File: src/rtl/wrr_arbiter.sv
// Weighted round-robin arbiter for four requesters; grant registered, 1 cycle from request.
// An owner holds for up to weight+1 cycles and releases early when its request drops.
// Optional per-requester grant-start counters are enabled with WRR_ARBITER_STATS_EN.
module wrr_arbiter #(
    parameter int WEIGHT_W = 2
) (
    input  logic                  clk,
    input  logic                  rst_n,
    input  logic [3:0]            req,
    input  logic [4*WEIGHT_W-1:0] weight,
    output logic [3:0]            gnt,
    output logic [1:0]            gnt_id,
    output logic                  gnt_valid
`ifdef WRR_ARBITER_STATS_EN
    ,
    output logic [31:0]           gnt_cnt
`endif
);

    typedef enum logic {IDLE, OWN} state_t;

    state_t              state_q, state_d;
    logic [1:0]          ptr_q, ptr_d;
    logic [WEIGHT_W-1:0] cnt_q, cnt_d;
    logic [WEIGHT_W-1:0] limit_q, limit_d;
    logic [3:0]          gnt_q, gnt_d;
    logic [1:0]          gnt_id_q, gnt_id_d;
    logic                gnt_valid_q, gnt_valid_d;

    logic                rel;
    logic                start;
    logic [1:0]          base;
    logic [1:0]          owner;

    // Highest-priority set bit, searching base, base+1, ... (mod 4).
    function automatic logic [1:0] pick(input logic [3:0] r, input logic [1:0] b);
        logic [1:0] idx;
        pick = b;
        for (int i = 3; i >= 0; i--) begin
            idx = b + 2'(i);
            if (r[idx]) pick = idx;
        end
    endfunction

    always_ff @(posedge clk or negedge rst_n) begin
        if (!rst_n) state_q <= IDLE;
        else        state_q <= state_d;
    end

    always_comb begin
        rel = 1'b0;
        if (state_q == OWN) rel = !req[gnt_id_q] || (cnt_q == limit_q);
        state_d = state_q;
        case (state_q)
            IDLE:    if (req != 4'b0000) state_d = OWN;
            OWN:     if (rel && (req == 4'b0000)) state_d = IDLE;
            default: state_d = IDLE;
        endcase
    end

    always_comb begin
        start       = 1'b0;
        base        = ptr_q;
        ptr_d       = ptr_q;
        cnt_d       = cnt_q;
        limit_d     = limit_q;
        gnt_d       = gnt_q;
        gnt_id_d    = gnt_id_q;
        gnt_valid_d = gnt_valid_q;
        if (state_q == IDLE) begin
            start = (req != 4'b0000);
        end else if (rel) begin
            ptr_d = gnt_id_q + 2'd1;
            base  = gnt_id_q + 2'd1;
            start = (req != 4'b0000);
            if (!start) begin
                gnt_d       = 4'b0000;
                gnt_id_d    = 2'd0;
                gnt_valid_d = 1'b0;
                cnt_d       = '0;
            end
        end else begin
            cnt_d = cnt_q + WEIGHT_W'(1);
        end
        owner = pick(req, base);
        // Weight is sampled only here, so changes during a hold are ignored.
        if (start) begin
            gnt_d       = 4'b0001 << owner;
            gnt_id_d    = owner;
            gnt_valid_d = 1'b1;
            cnt_d       = '0;
            limit_d     = weight[int'(owner)*WEIGHT_W +: WEIGHT_W];
        end
    end

    always_ff @(posedge clk or negedge rst_n) begin
        if (!rst_n) begin
            ptr_q       <= 2'd0;
            cnt_q       <= '0;
            limit_q     <= '0;
            gnt_q       <= 4'b0000;
            gnt_id_q    <= 2'd0;
            gnt_valid_q <= 1'b0;
        end else begin
            ptr_q       <= ptr_d;
            cnt_q       <= cnt_d;
            limit_q     <= limit_d;
            gnt_q       <= gnt_d;
            gnt_id_q    <= gnt_id_d;
            gnt_valid_q <= gnt_valid_d;
        end
    end

    assign gnt       = gnt_q;
    assign gnt_id    = gnt_id_q;
    assign gnt_valid = gnt_valid_q;

`ifdef WRR_ARBITER_STATS_EN
    logic [3:0][7:0] gnt_cnt_q, gnt_cnt_d;

    always_comb begin
        gnt_cnt_d = gnt_cnt_q;
        if (start && (gnt_cnt_q[owner] != 8'hFF)) gnt_cnt_d[owner] = gnt_cnt_q[owner] + 8'd1;
    end

    always_ff @(posedge clk or negedge rst_n) begin
        if (!rst_n) gnt_cnt_q <= '0;
        else        gnt_cnt_q <= gnt_cnt_d;
    end

    assign gnt_cnt = gnt_cnt_q;
`endif

endmodule

File: config.mk
export PLATFORM = asap7
export DESIGN_NAME = wrr_arbiter
export DESIGN_NICKNAME = d
export VERILOG_FILES = /design/src/rtl/wrr_arbiter.sv
export SDC_FILE = /design/constraint.sdc
export NUM_CORES = 1
export LEC_CHECK = 0
export BUFFER_PORTS_ARGS = -buffer_cell BUFx2_ASAP7_75t_R
export CAP_MARGIN = 25
export CORE_MARGIN = 0.5
export CORE_UTILIZATION = 50
export CORNER = BC
export CTS_CLUSTER_SIZE = 8
export DETAILED_ROUTE_END_ITERATION = 10
export GPL_ROUTABILITY_DRIVEN = 0
export PLACE_DENSITY = 0.74
export SETUP_SLACK_MARGIN = 40.0
export SYNTH_ARGS = -nofsm -noshare
export SYNTH_HDL_FRONTEND = slang
export SYNTH_SLANG_ARGS = --single-unit
File: constraint.sdc
# times in ps, capacitances in fF
create_clock -name clk -period 290 [get_ports clk]
set_input_delay 0 -clock clk [delete_from_list [all_inputs] [get_ports clk]]
set_output_delay 0 -clock clk [all_outputs]
set_load 3 [all_outputs]
==> results of run 1 <==
## per-layer routing
| layer | wire length [µm] | share of wire (%) | up-vias | GRT usage [%] |
|---|---|---|---|---|
| M7 | 0 | 0 | - | 0 |
| M6 | 0 | 0 | 0 | 0 |
| M5 | 14 | 4.6 | 0 | 3.91 |
| M4 | 21 | 6.9 | 17 | 3.31 |
| M3 | 155 | 51 | 72 | 19.5 |
| M2 | 113 | 37 | 692 | 20.9 |
| M1 | - | - | 481 | - |
## worst max-delay path: cells and delay by family, from the launching register on
kind            cells  cell delay, ps
compound gates      6             148
flops               1              54
simple gates        2              28
buf+inv             1              17
## area by class of cell
class	instances	area (µm²)
fillers	162	9.45
clock buffers	4	0.394
flip-flops and latches	14	5.31
tie cells	14	0.612
well taps	40	1.17
inverters	15	0.671
multi-input cells	77	8.86
repair buffers	38	2.99
## cells by family (layout without fill, tap and decap cells)
group,count (synthesis),count (layout),share of synthesized area (%)
and+or+nand+nor,38,38,24.1
DFF,14,14,34.8
xor gates and xnor gates,3,3,3.15
AOI/OAI and AO/OA,36,36,30.5
buffers and inverters,19,57,7.26
other,1,14,0.287
## through the flow
stage	setup WS [ps]	hold slack (ps)	utilization [%]
final	39.2	1.52	67.9
after global routing	32.9	0.474	67.9
after CTS	39.7	1.58	67.0
after detailed placement	24.2	5.30	61.4
after global placement	28.1	5.28	61.4
after floorplan	41.4	-16.9	-
## layout by cell type (no fill, tap or decap), drive strengths merged, types with 5 or more instances in the layout
cell,instances
INV,15
AND2,9
OR2,7
DFFASRHQN,14
NOR2,6
AO21,7
OAI22,7
TIEHI,14
NAND2,5
BUF,42
## registers in the layout, summed over array words and instances, names as in the netlist
register,count
gnt,4
limit_q,2
cnt_q,2
gnt_valid,1
gnt_id,2
state_q,1
ptr_q,2
## worst paths after layout
path,startpoint,endpoint,slack [ps],cells past startpoint
setup / recovery,gnt_id[0],limit_q[0],39,9
hold / removal,weight[2],limit_q[0],2,4
setup reg to reg,gnt_id[0],limit_q[0],39,9
hold reg to reg,gnt[1],gnt[1],39,1
max in group asynchronous,rst_n,ptr_q[1],275,4
min in group asynchronous,rst_n,gnt_id[0],4,4
## what timing repair did
item,in CTS,in global routing
hold buffers,7,0
hold endpoints to repair,17,0
endpoints found under the setup margin,4,4
setup buffers,8,3
pin swaps,2,5
## report_power, final
| part | internal, W | leakage (nW) | switching (W) |
|---|---|---|---|
| Combinational | 0.000268 | 8.71 | 0.000286 |
| Sequential | 0.000117 | 1.60 | 0.0000239 |
| Clock | 0.0000294 | 0.283 | 0.0000259 |
==> impl_metrics.env, run 1 <==
export IMPL_status="finished, final reports clean"
export IMPL_place_inst=180
export IMPL_synth_top_area_cell="DFFASRHQNx1"
export IMPL_rsz0062_at_grt="yes"
export IMPL_drtIter0Drc=33
export IMPL_cts_tree="built"
export IMPL_core_um2=29.5
export IMPL_grt_pass1_wl_um=505
export IMPL_drv_cap=0
export IMPL_critical_path_max_stage_delay_ps=54
export IMPL_fmaxAchievable_ghz=3.99
export IMPL_p_per_area_nw_per_um2=37500
export IMPL_dieArea_um2=42.6
export IMPL_htree_levels=1
export IMPL_drc=0
export IMPL_cts_buffers=3
export IMPL_num_vias=1262
export IMPL_fin_area_um2=20.0
export IMPL_area_delta_synth_final_pct=31.0
export IMPL_post_cts_resize_count=0
export IMPL_required_ps=321
export IMPL_min_path_type="input port to flip-flop"
export IMPL_clockRootBuffer="BUFx2"
export IMPL_synth_warnings=1
export IMPL_dp_hpwl_um=226
export IMPL_setup_tns_ps=0
export IMPL_clock_skew_ps=2.23
export IMPL_final_max_slew_viol_count=0
export IMPL_finalCritPeriodShare_pct=86.5
export IMPL_total_power_w=0.000751
export IMPL_arrival_ps=282
export IMPL_diodes=0
export IMPL_ys_ff_latch=14
export IMPL_p_leak_nw=10.6
export IMPL_period_needed_ps=251
export IMPL_synthArstFlopShare_pct=100
export IMPL_slew_headroom_pct=85.7
export IMPL_crit_path_end_kind="flip-flop"
export IMPL_ant_nets=0
export IMPL_instances_no_fill=202
export IMPL_cp_start_kind="flip-flop"
export IMPL_wl_per_cell_um=1.50
export IMPL_cts_clk_slew_worst_paths_ps=20
export IMPL_crit_slowest_cell="DFFASRHQNx1"
export IMPL_yosysSeqAreaShare_pct=34.8
export IMPL_yosysUniqueCellTypes=32
export IMPL_critPathKind="flip-flop to flip-flop"
export IMPL_ys_top_cells_by_area="DFFASRHQNx1 35%, OAI22x1 6.7%, AND2x2 4.6%"
export IMPL_fin_nets=177
export IMPL_cp_cell_sequence="NOR2x2 -> OA211x2 -> AO221x1 -> NOR2x1 -> BUFx3 -> OAI21x1 -> AO32x2 -> OA211x2 -> AO221x1"
export IMPL_crit_fanout=4
export IMPL_fp_dieW_um=6.53
export IMPL_vdd_drop_max_v=0.0150
export IMPL_grt_total_usage_pct=9.69
export IMPL_synthTopCellsByCount="14 x DFFASRHQNx1, 14 x INVx1, 8 x AND2x2"
export IMPL_hold_viol_final=0
export IMPL_setup_viol=0
export IMPL_synth_avg_cell_area_um2=0.138
export IMPL_synth_cells=111
export IMPL_start_util_pct=51.8
export IMPL_synth_top_area_share_pct=34.8
export IMPL_grt_pass1_vias=1161
export IMPL_vias_per_cell=6.25
export IMPL_wl_um=304
export IMPL_rows=20
export IMPL_tightest_slew_ps=45.9
export IMPL_num_io_pins=21
export IMPL_post_dp_cell_area_um2=18.1
export IMPL_cts_sinks=14
export IMPL_cts_buffer_depth=2
export IMPL_drive_gt1_share_pct=48.8
export IMPL_netlist_area_um2=15.3
export IMPL_die_y_um=6.53
export IMPL_yosys_most_used_dff="DFFASRHQNx1"
export IMPL_dr_pass1_iters=3
export IMPL_numPortBuffers=20
export IMPL_grt_max_degree=15
export IMPL_overflow=0
export IMPL_insertion_delay_ps=33
No activity file was read; power rests on OpenSTA's default activity.
==> inputs of run 2 (changes only) <==
--- a/config.mk
+++ b/config.mk
@@ -8,12 +8,11 @@
 export BUFFER_PORTS_ARGS = -buffer_cell BUFx2_ASAP7_75t_R
 export CAP_MARGIN = 25
 export CORE_MARGIN = 0.5
-export CORE_UTILIZATION = 50
+export CORE_UTILIZATION = 56
 export CORNER = BC
-export CTS_CLUSTER_SIZE = 8
 export DETAILED_ROUTE_END_ITERATION = 10
 export GPL_ROUTABILITY_DRIVEN = 0
-export PLACE_DENSITY = 0.74
+export PLACE_DENSITY = 0.81
 export SETUP_SLACK_MARGIN = 40.0
 export SYNTH_ARGS = -nofsm -noshare
 export SYNTH_HDL_FRONTEND = slang
==> constraint.sdc (replaced) <==
# times in ps, capacitances in fF
create_clock -name clk -period 240 [get_ports clk]
set_input_delay 0 -clock clk [delete_from_list [all_inputs] [get_ports clk]]
set_output_delay 0 -clock clk [all_outputs]
set_load 3 [all_outputs]
==> impl_metrics.env, run 2 (synthesized netlist as in run 1, its figures left out) <==
export IMPL_cts_buffers=3
export IMPL_drc=0
export IMPL_crit_path_start="state_q"
export IMPL_total_power_w=0.00103
export IMPL_dr_pass1_iters=2
export IMPL_start_util_pct=58.0
export IMPL_min_path_type="input port to flip-flop"
export IMPL_crit_path_end_kind="flip-flop"
export IMPL_violations="negative setup slack"
export IMPL_r2r_setup_slack_ps=-10
export IMPL_post_dp_cell_area_um2=19.2
export IMPL_cp_start_kind="flip-flop"
export IMPL_wl_um=334
export IMPL_die_y_um=6.22
export IMPL_diodes=0
export IMPL_dp_hpwl_um=244
export IMPL_area_delta_synth_final_pct=40.6
export IMPL_dp_slack_ps=-9.86
export IMPL_critPathKind="flip-flop to flip-flop"
export IMPL_setup_viol=5
export IMPL_num_io_pins=21
export IMPL_wl_m2_um=120
export IMPL_dr_wl_m4_um=21
export IMPL_final_max_slew_viol_count=0
export IMPL_crit_fanout=4
export IMPL_drv_cap=0
export IMPL_dieArea_um2=38.7
export IMPL_crit_end="limit_q[0]"
export IMPL_rows=19
export IMPL_hold_viol_final=0
export IMPL_cts_buffer_depth=2
export IMPL_drtIter0Drc=36
export IMPL_rsz0062_at_grt="yes"
export IMPL_clock_skew_ps=1.88
export IMPL_vdd_drop_max_v=0.0234
export IMPL_r2r_start="state_q"
export IMPL_timing_rr_end="limit_q[0]"
export IMPL_r2r_cells=9
export IMPL_cts_sinks=14
export IMPL_slew_headroom_pct=86.0
export IMPL_grt_pass1_wl_um=563
export IMPL_finalCritPeriodShare_pct=104
export IMPL_fp_dieW_um=6.22
export IMPL_grt_pass1_vias=1283
export IMPL_drive_gt1_share_pct=54.0
export IMPL_wl_per_cell_um=1.56
export IMPL_vias_per_cell=6.13
export IMPL_tightest_slew_ps=44.7
export IMPL_required_ps=267
export IMPL_highest_layer="M5"
export IMPL_fin_nets=191
export IMPL_utilization_pct=81.6
export IMPL_largest_reg_flops=4
export IMPL_layout_common_cells="29 x BUFx2, 22 x BUFx3, 14 x DFFASRHQNx1, 14 x TIEHIx1, 13 x INVx1"
export IMPL_wl_m3_um=184
export IMPL_arrival_ps=278
export IMPL_grt_total_usage_pct=12.3
export IMPL_core_um2=26.3
export IMPL_clockRootBuffer="BUFx2"
export IMPL_setup_ws_ps=-10.3
export IMPL_cts_tree="built"
export IMPL_insertion_delay_ps=31
export IMPL_num_vias=1311
export IMPL_period_needed_ps=250
export IMPL_htree_levels=1
export IMPL_numPortBuffers=20
export IMPL_ant_nets=0
export IMPL_layout_commonest_cell="BUFx2"
export IMPL_fmaxAchievable_ghz=3.99
export IMPL_overflow=0
export IMPL_p_per_area_nw_per_um2=48000
export IMPL_p_leak_nw=12.2
export IMPL_status="finished, violations left"
export IMPL_worstHoldStart="req[3]"
export IMPL_grt_max_degree=15
export IMPL_cts_clk_slew_worst_paths_ps=19
export IMPL_fin_area_um2=21.5
## run 2: how the worst min path moves through the flow
| stage | endpoint | slack (ps) | depth (start not counted) |
|---|---|---|---|
| 2_1_floorplan | cnt_q[0] | -17 | 0 |
| 3_3_place_gp | cnt_q[0] | 5 | 1 |
| 3_5_place_dp | cnt_q[0] | 5 | 1 |
| 4_1_cts | state_q | 2 | 2 |
| 5_1_grt | state_q | 2 | 2 |
| 6_report | state_q | 2 | 2 |
## run 2: area by class of cell
cell class	count	area, µm²
clock buffer	4	0.394
fill	135	4.86
inverter	15	0.700
multi-input combinational	77	8.94
sequential	14	5.31
tap	38	1.11
tie	14	0.612
timing repair buffer	52	4.40
## run 2: power breakdown
part	switching [W]	internal, W
clock network	0.0000289	0.0000355
registers	0.0000280	0.000142
logic	0.000380	0.000415
total	0.000437	0.000592
## run 2: metrics by stage
step,hold slack (ps),setup TNS (ps),instances
floorplan,-16.9,-7.94,124
global placement,4.56,-12.4,191
detailed placement,4.65,-17.8,191
CTS,2.25,-11.6,211
global route,2.43,-51.1,214
finish,2.18,-21.2,214
## run 2: worst max-delay path, stage by stage, from the launching register on
cell	delay, ps
DFFASRHQNx1	53
NOR2x2	13
OA211x2	30
AO221x1	27
NOR2x1	17
BUFx6f	16
OAI21x1	7
AO32x2	30
OA211x2	29
AO221x1	23
## run 2: routing by layer
layer	up-vias	global-route usage, %
M1	509	-
M2	706	26.4
M3	80	27.7
M4	16	2.67
M5	0	2.74
M6	0	0
M7	-	0
## run 2: timing repair
item,4_1_cts,5_1_grt
resized for setup,3,1
endpoints found under the setup margin,10,11
hold buffers,6,0
setup buffers,10,3
hold endpoints to repair,16,0
pin swaps,14,4
